**src/rtl/boruhatti_besleyici_pkg.sv**
```systemverilog
// Shared constants, FSM state type and sum-width helper for the
// serial-to-parallel operand feeder of the pipelined adder.
package boruhatti_pkg;

  localparam int OPERAND_ADET = 8;
  localparam int INDEX_W      = 3;

  typedef enum logic {
    BOS,
    TOPLA
  } durum_t;

  // Eight N-bit unsigned operands sum without overflow in N+3 bits.
  function automatic int toplam_w(input int n);
    return n + 3;
  endfunction

endpackage

```
**src/rtl/boruhatti_besleyici_if.sv**
```systemverilog
// Operand stream and parallel batch bus of boruhatti_besleyici.
// master = stream producer / batch consumer, slave = the feeder block.
interface boruhatti_besleyici_if #(
  parameter int N = 8
);
  import boruhatti_pkg::*;

  logic [N-1:0]             veri_giris;
  logic                     veri_etkin;
  logic                     veri_hazir;
  logic                     temizle;
  logic [N-1:0]             sayi1;
  logic [N-1:0]             sayi2;
  logic [N-1:0]             sayi3;
  logic [N-1:0]             sayi4;
  logic [N-1:0]             sayi5;
  logic [N-1:0]             sayi6;
  logic [N-1:0]             sayi7;
  logic [N-1:0]             sayi8;
  logic                     giris_etkin;
  logic [toplam_w(N)-1:0]   beklenen_toplam;

  modport master (
    output veri_giris, veri_etkin, temizle,
    input  veri_hazir, sayi1, sayi2, sayi3, sayi4, sayi5, sayi6, sayi7, sayi8,
    input  giris_etkin, beklenen_toplam
  );

  modport slave (
    input  veri_giris, veri_etkin, temizle,
    output veri_hazir, sayi1, sayi2, sayi3, sayi4, sayi5, sayi6, sayi7, sayi8,
    output giris_etkin, beklenen_toplam
  );

endinterface

```
**src/rtl/boruhatti_besleyici.sv**
```systemverilog
// boruhatti_besleyici: collects a serial operand stream into batches of
// eight, issues them in parallel with a one-cycle giris_etkin pulse and
// the exact reference sum for checking the downstream adder.
// Optional macro BORUHATTI_BESLEYICI_SAYAC_EN adds a 16-bit batch counter
// output paket_sayisi.
module boruhatti_besleyici
  import boruhatti_pkg::*;
#(
  parameter int N = 8
) (
  input  logic                  clk,
  input  logic                  rst_n,
  boruhatti_besleyici_if.slave  bus
`ifdef BORUHATTI_BESLEYICI_SAYAC_EN
  ,
  output logic [15:0]           paket_sayisi
`endif
);

  localparam int SW = toplam_w(N);

  durum_t              durum_q, durum_d;
  logic [INDEX_W-1:0]  idx_q, idx_d;
  logic [SW-1:0]       acc_q, acc_d;
  logic [SW-1:0]       acc_toplam;
  logic [SW-1:0]       din_ext;
  logic                kabul;
  logic                ver;

  logic [N-1:0]        buf_p0  [OPERAND_ADET];
  logic [N-1:0]        sayi_p1 [OPERAND_ADET];
  logic [SW-1:0]       toplam_p1;
  logic                vld_p1;

  assign bus.veri_hazir = rst_n & ~bus.temizle;
  assign kabul          = bus.veri_etkin & bus.veri_hazir;
  assign din_ext        = {{(SW-N){1'b0}}, bus.veri_giris};
  // Slot 1 (state BOS) restarts the running sum from the incoming operand.
  assign acc_toplam     = (durum_q == BOS) ? din_ext : acc_q + din_ext;

  // Next-state logic: fill index, running sum and batch-complete strobe.
  always_comb begin
    durum_d = durum_q;
    idx_d   = idx_q;
    acc_d   = acc_q;
    ver     = 1'b0;
    if (bus.temizle) begin
      durum_d = BOS;
      idx_d   = '0;
      acc_d   = '0;
    end else if (kabul) begin
      if (idx_q == INDEX_W'(OPERAND_ADET - 1)) begin
        ver     = 1'b1;
        durum_d = BOS;
        idx_d   = '0;
        acc_d   = '0;
      end else begin
        durum_d = TOPLA;
        idx_d   = idx_q + INDEX_W'(1);
        acc_d   = acc_toplam;
      end
    end
  end

  // Control state register.
  always_ff @(posedge clk or negedge rst_n) begin
    if (!rst_n) begin
      durum_q <= BOS;
      idx_q   <= '0;
      acc_q   <= '0;
    end else begin
      durum_q <= durum_d;
      idx_q   <= idx_d;
      acc_q   <= acc_d;
    end
  end

  // Stage p0: collection buffer, written in arrival order; only slots
  // 1..7 are read back, the 8th operand goes straight to the outputs.
  always_ff @(posedge clk) begin
    if (kabul) begin
      buf_p0[idx_q] <= bus.veri_giris;
    end
  end

  // Stage p1: issued batch, held until the next batch completes.
  always_ff @(posedge clk or negedge rst_n) begin
    if (!rst_n) begin
      for (int i = 0; i < OPERAND_ADET; i++) begin
        sayi_p1[i] <= '0;
      end
      toplam_p1 <= '0;
      vld_p1    <= 1'b0;
    end else begin
      vld_p1 <= ver;
      if (ver) begin
        for (int i = 0; i < OPERAND_ADET - 1; i++) begin
          sayi_p1[i] <= buf_p0[i];
        end
        sayi_p1[OPERAND_ADET-1] <= bus.veri_giris;
        toplam_p1               <= acc_toplam;
      end
    end
  end

  assign bus.sayi1           = sayi_p1[0];
  assign bus.sayi2           = sayi_p1[1];
  assign bus.sayi3           = sayi_p1[2];
  assign bus.sayi4           = sayi_p1[3];
  assign bus.sayi5           = sayi_p1[4];
  assign bus.sayi6           = sayi_p1[5];
  assign bus.sayi7           = sayi_p1[6];
  assign bus.sayi8           = sayi_p1[7];
  assign bus.giris_etkin     = vld_p1;
  assign bus.beklenen_toplam = toplam_p1;

`ifdef BORUHATTI_BESLEYICI_SAYAC_EN
  // Batch counter, advancing together with each giris_etkin pulse.
  always_ff @(posedge clk or negedge rst_n) begin
    if (!rst_n) begin
      paket_sayisi <= '0;
    end else if (ver) begin
      paket_sayisi <= paket_sayisi + 16'd1;
    end
  end
`endif

endmodule

```
**src/flat_wrapper.sv**
```systemverilog
// flat-port wrapper written by rule: the top's interface ports become plain ports
module boruhatti_besleyici_flat import boruhatti_pkg::*;
#(
  parameter int N = 8
)
  (clk, rst_n, bus_veri_giris, bus_veri_etkin, bus_temizle, bus_veri_hazir, bus_sayi1, bus_sayi2, bus_sayi3, bus_sayi4, bus_sayi5, bus_sayi6, bus_sayi7, bus_sayi8, bus_giris_etkin, bus_beklenen_toplam);
  boruhatti_besleyici_if #(.N(N)) bus_i ();
  input  logic clk;
  input  logic rst_n;
  input wire logic [$bits(bus_i.veri_giris)-1:0] bus_veri_giris;
  input wire logic [$bits(bus_i.veri_etkin)-1:0] bus_veri_etkin;
  input wire logic [$bits(bus_i.temizle)-1:0] bus_temizle;
  output wire logic [$bits(bus_i.veri_hazir)-1:0] bus_veri_hazir;
  output wire logic [$bits(bus_i.sayi1)-1:0] bus_sayi1;
  output wire logic [$bits(bus_i.sayi2)-1:0] bus_sayi2;
  output wire logic [$bits(bus_i.sayi3)-1:0] bus_sayi3;
  output wire logic [$bits(bus_i.sayi4)-1:0] bus_sayi4;
  output wire logic [$bits(bus_i.sayi5)-1:0] bus_sayi5;
  output wire logic [$bits(bus_i.sayi6)-1:0] bus_sayi6;
  output wire logic [$bits(bus_i.sayi7)-1:0] bus_sayi7;
  output wire logic [$bits(bus_i.sayi8)-1:0] bus_sayi8;
  output wire logic [$bits(bus_i.giris_etkin)-1:0] bus_giris_etkin;
  output wire logic [$bits(bus_i.beklenen_toplam)-1:0] bus_beklenen_toplam;
  assign bus_i.veri_giris = bus_veri_giris;
  assign bus_i.veri_etkin = bus_veri_etkin;
  assign bus_i.temizle = bus_temizle;
  assign bus_veri_hazir = bus_i.veri_hazir;
  assign bus_sayi1 = bus_i.sayi1;
  assign bus_sayi2 = bus_i.sayi2;
  assign bus_sayi3 = bus_i.sayi3;
  assign bus_sayi4 = bus_i.sayi4;
  assign bus_sayi5 = bus_i.sayi5;
  assign bus_sayi6 = bus_i.sayi6;
  assign bus_sayi7 = bus_i.sayi7;
  assign bus_sayi8 = bus_i.sayi8;
  assign bus_giris_etkin = bus_i.giris_etkin;
  assign bus_beklenen_toplam = bus_i.beklenen_toplam;
  boruhatti_besleyici #(.N(N)) u_core (.clk(clk), .rst_n(rst_n), .bus(bus_i));
endmodule
```
**config.mk**
```make
export PLATFORM = asap7
export DESIGN_NAME = boruhatti_besleyici_flat
export DESIGN_NICKNAME = d
export VERILOG_FILES = /design/src/rtl/boruhatti_besleyici_pkg.sv /design/src/rtl/boruhatti_besleyici_if.sv /design/src/rtl/boruhatti_besleyici.sv /design/src/flat_wrapper.sv
export SDC_FILE = /design/constraint.sdc
export NUM_CORES = 1
export LEC_CHECK = 0
export ABC_AREA = 1
export BUFFER_PORTS_ARGS = -buffer_cell BUFx3_ASAP7_75t_R
export CAP_MARGIN = 25
export CORE_ASPECT_RATIO = 0.75
export CORE_MARGIN = 1
export CORE_UTILIZATION = 50
export CORNER = BC
export CTS_BUF_LIST = BUFx2_ASAP7_75t_R BUFx4_ASAP7_75t_R BUFx8_ASAP7_75t_R
export CTS_CLUSTER_DIAMETER = 5
export DETAILED_ROUTE_END_ITERATION = 7
export PLACE_DENSITY = 0.83
export RECOVER_POWER = 25
export SETUP_SLACK_MARGIN = 30.0
export SLEW_MARGIN = 20
export SYNTH_ARGS = -nofsm -noshare
export SYNTH_HDL_FRONTEND = slang
export SYNTH_SLANG_ARGS = --single-unit
```
**constraint.sdc**
```tcl
# times in ps, capacitances in fF
create_clock -name clk -period 210 [get_ports clk]
set_input_delay 21 -clock clk [delete_from_list [all_inputs] [get_ports clk]]
set_output_delay 21 -clock clk [all_outputs]
set_load 5 [all_outputs]
```
==> results.md <==
* proportion of power drawn by the clock network: 31.4%
* Remaining DRCs: 0
* drt first-iter violations: 135
* Synth cell types: 32
* overall power of the completed layout: 2.68 mW
* largest fanout on the critical path: 4
* result of the run: finished, final reports clean
* maximum vdd ir drop: 12.2 mV
* switching component of the power: 866 uW
* pin count of the biggest net entering global routing: 92
* sinks on the clock net: 147
* leakage power summed over all cells: 77.3 nW
* worst-margin pin slew: 311 ps
* pins over their slew limit: 0
* critical path arrival: 237 ps
* share of synthesized flip-flops with an asynchronous set or reset: 61.9%
* routability congestion estimate: 0.553
* Die Wd: 18.4 um
* cell count of the worst hold path: 3
* part of the total power dissipated in sequential elements: 46.9%
* primary flip-flop cell chosen by synthesis mapping: DFFASRHQNx1
* floorplan die height: 14.3 um
* maximum capacitance violations: 0
* endpoints failing setup: 0
* fraction of final layout cells sized beyond drive strength 1: 35.5%
* setup repair after global routing missed its margin: true
* count of H-tree levels built during CTS: 4
* switching part of the total power: 32.3%
* row count: 45
* number of global-route vias before repair: 6,121
* total negative setup slack: 0 ps
* area of the core: 199 sq um
* Die ar.: 264 sq um
* Longest Clk Path Bufs: 2
* part of the total power dissipated in combinational logic: 21.7%
* type of the worst min-delay path: in -> reg
* Avg Vias per Cell: 6.45
* headroom to the max-slew limit: 2.69%
* aggregate routed wire length: 2050 um
* number of nets in the final layout: 971
* DRT Pass-1 Iters: 3
* count of port buffers added during placement: 88
* largest cells by area after synthesis: DFFASRHQNx1 (34%), DFFHQNx1 (16%), NOR2x1 (8.7%), NAND2x1 (7.8%), OA21x2 (6.1%)
* startpoint type of the worst setup path: register
* final period utilization: 92.5%
* category of the most critical setup path: reg -> reg
* register ranked first by flip-flop count: u_core.buf_p0
* Clock Skew: 3.82 ps
* depth of the worst register-to-register path: 9
* Largest register FFs: 56
* global-route total usage across every layer: 9.04%
* most frequent standard cell in the layout excluding fill and tap cells: BUFx3
* count of nets left with antenna violations after detail routing: 0
* number of CTS-inserted buffers: 17
* number of antenna diodes: 0
* TritonCTS clock tree: built
* I/O pin count: 89
* remaining global-route overflow: 0
* Cell Pwr Density: 21,100 nW/um^2
* average cell area after synthesis: 0.142 sq um
* Fmax: 5150 MHz
* post-DR wirelength/cell: 1.93 um
* detailed-route via count: 6,840
* Synth Instances: 713
* commonest cells after routing, fill and taps aside: BUFx3 (137), INVx1 (98), NOR2x1 (96)
* required time reported for the critical path endpoint: 253 ps
* share of synthesized area occupied by flip-flops and latches: 50.2%
* internal power component: 1.81 mW
* yosys synthesis warning count: 1
* type of element capturing the critical path: register
* top cell type by total area after synthesis: DFFASRHQNx1
* effective utilization at floorplan: 50.9%
* cell area after synthesis: 101 sq um
* HPWL after detailed placement: 1300 um
* area grow syn2layout: 25.5%
* clock latency at the later pin of the worst-skew pair: 58 ps
* global-route wire length before repair: 3070 um
* cell chosen for the clock root: BUFx4
* final critical path time including I/O delays and setup: 194 ps
* hold violation count in the final report: 0
* fraction of synthesized cell area taken by the top area cell type: 34.1%
* Clock Pin Slew Worst Setup and Hold Paths: 14 ps
* number of synthesized register bits: 147
[metrics by stage]
| stage | util (%) | area (sq um) | std cells | worst slack (ps) | hold WS, ps |
|---|---|---|---|---|---|
| 4_1_cts | 61.3 | 122 | 1032 | 15.5 | 2.18 |
| 6_report | 63.9 | 127 | 1060 | 15.7 | 3.87 |
| 3_3_place_gp | 57.0 | 113 | 960 | 11.7 | 31.3 |
| 2_1_floorplan | - | 105 | 803 | 14.4 | 4.10 |
| 5_1_grt | 63.9 | 127 | 1060 | 9.05 | 1.02 |
| 3_5_place_dp | 57.0 | 113 | 960 | 10.3 | 31.6 |
[Yosys cell counts, drive strengths merged (4+ instances only)]
cell type,instances
DFFASRHQN,91
BUF,41
AND3,7
OAI21,16
AND2,9
INV,110
OA21,60
AO21,75
AOI21,21
DFFHQN,56
NOR2,108
NAND2,101
XOR2,4
[path summary, 6_finish.rpt]
kind                                               start                                         to  slack [ps]
max reg2reg                  u_core.acc_q[1]$_DFFE_PN0P_                u_core.acc_q[9]$_DFFE_PN0P_          16
min in group asynchronous                          rst_n  u_core.bus.beklenen_toplam[1]$_DFFE_PN0P_          61
min reg2reg                u_core.buf_p0[2][1]$_DFFE_PP_            u_core.bus.sayi3[1]$_DFFE_PN0P_          43
max                          u_core.acc_q[1]$_DFFE_PN0P_                u_core.acc_q[9]$_DFFE_PN0P_          16
max in group asynchronous                          rst_n            u_core.bus.sayi4[0]$_DFFE_PN0P_          83
min                                    bus_veri_giris[1]              u_core.buf_p0[0][1]$_DFFE_PP_           4
[what timing repair did]
item,in CTS,in global routing
resized for setup,6,26
pin swaps,27,29
setup buffers,21,20
hold buffers,18,0
cloned,2,8
endpoints found under the hold margin,125,0
endpoints found under the setup margin,82,77
[final cells by class]
type	count	area, sq um
multi-input combinational	414	41.8
tap	90	2.62
clock inverter	12	1.21
tie	91	3.98
fill	961	71.8
clock buffer	19	3.15
sequential	147	50.8
timing repair buffer	177	18.4
inverter	110	5.03
[metal layers]
metal | vias up | track usage [%] | routed length [um]
M1 | 2596 | - | -
M2 | 3754 | 22.7 | 789
M3 | 437 | 17.2 | 965
M4 | 53 | 2.46 | 249
M5 | 0 | 2.07 | 42
M6 | 0 | 0 | 0
M7 | - | 0 | 0
[power by group through the flow]
stage          clock [mW]  sequential (mW)  combinational (mW)
6_report            0.842             1.26               0.581
5_1_grt             0.874             1.27               0.609
4_1_cts             0.845             1.25               0.571
3_5_place_dp            0             1.27               0.542
3_3_place_gp            0             1.27               0.534
2_1_floorplan           0             1.25               0.465
[worst max-delay path, cell delays in order (launching register included)]
cell	delay (ps)
DFFASRHQNx1	47
INVx2	16
FAx1	21
NOR2x1	13
OAI21x1	13
OAI21x1	21
NAND2x1	14
NAND2x1	11
NAND2x1	12
OAI21x1	10
[kinds of logic after synthesis]
logic type,count (synthesis),synth area share (%)
AO/OA/AOI/OAI,180,18.0
XOR/XNOR,4,0.634
adder cells (fa/ha/maj),1,0.202
buffers and inverters,151,9.68
flip-flops,147,50.2
other,1,0.0432
AND/OR/NAND/NOR,229,21.2
Note: power is estimated with default switching activity, not from simulation.
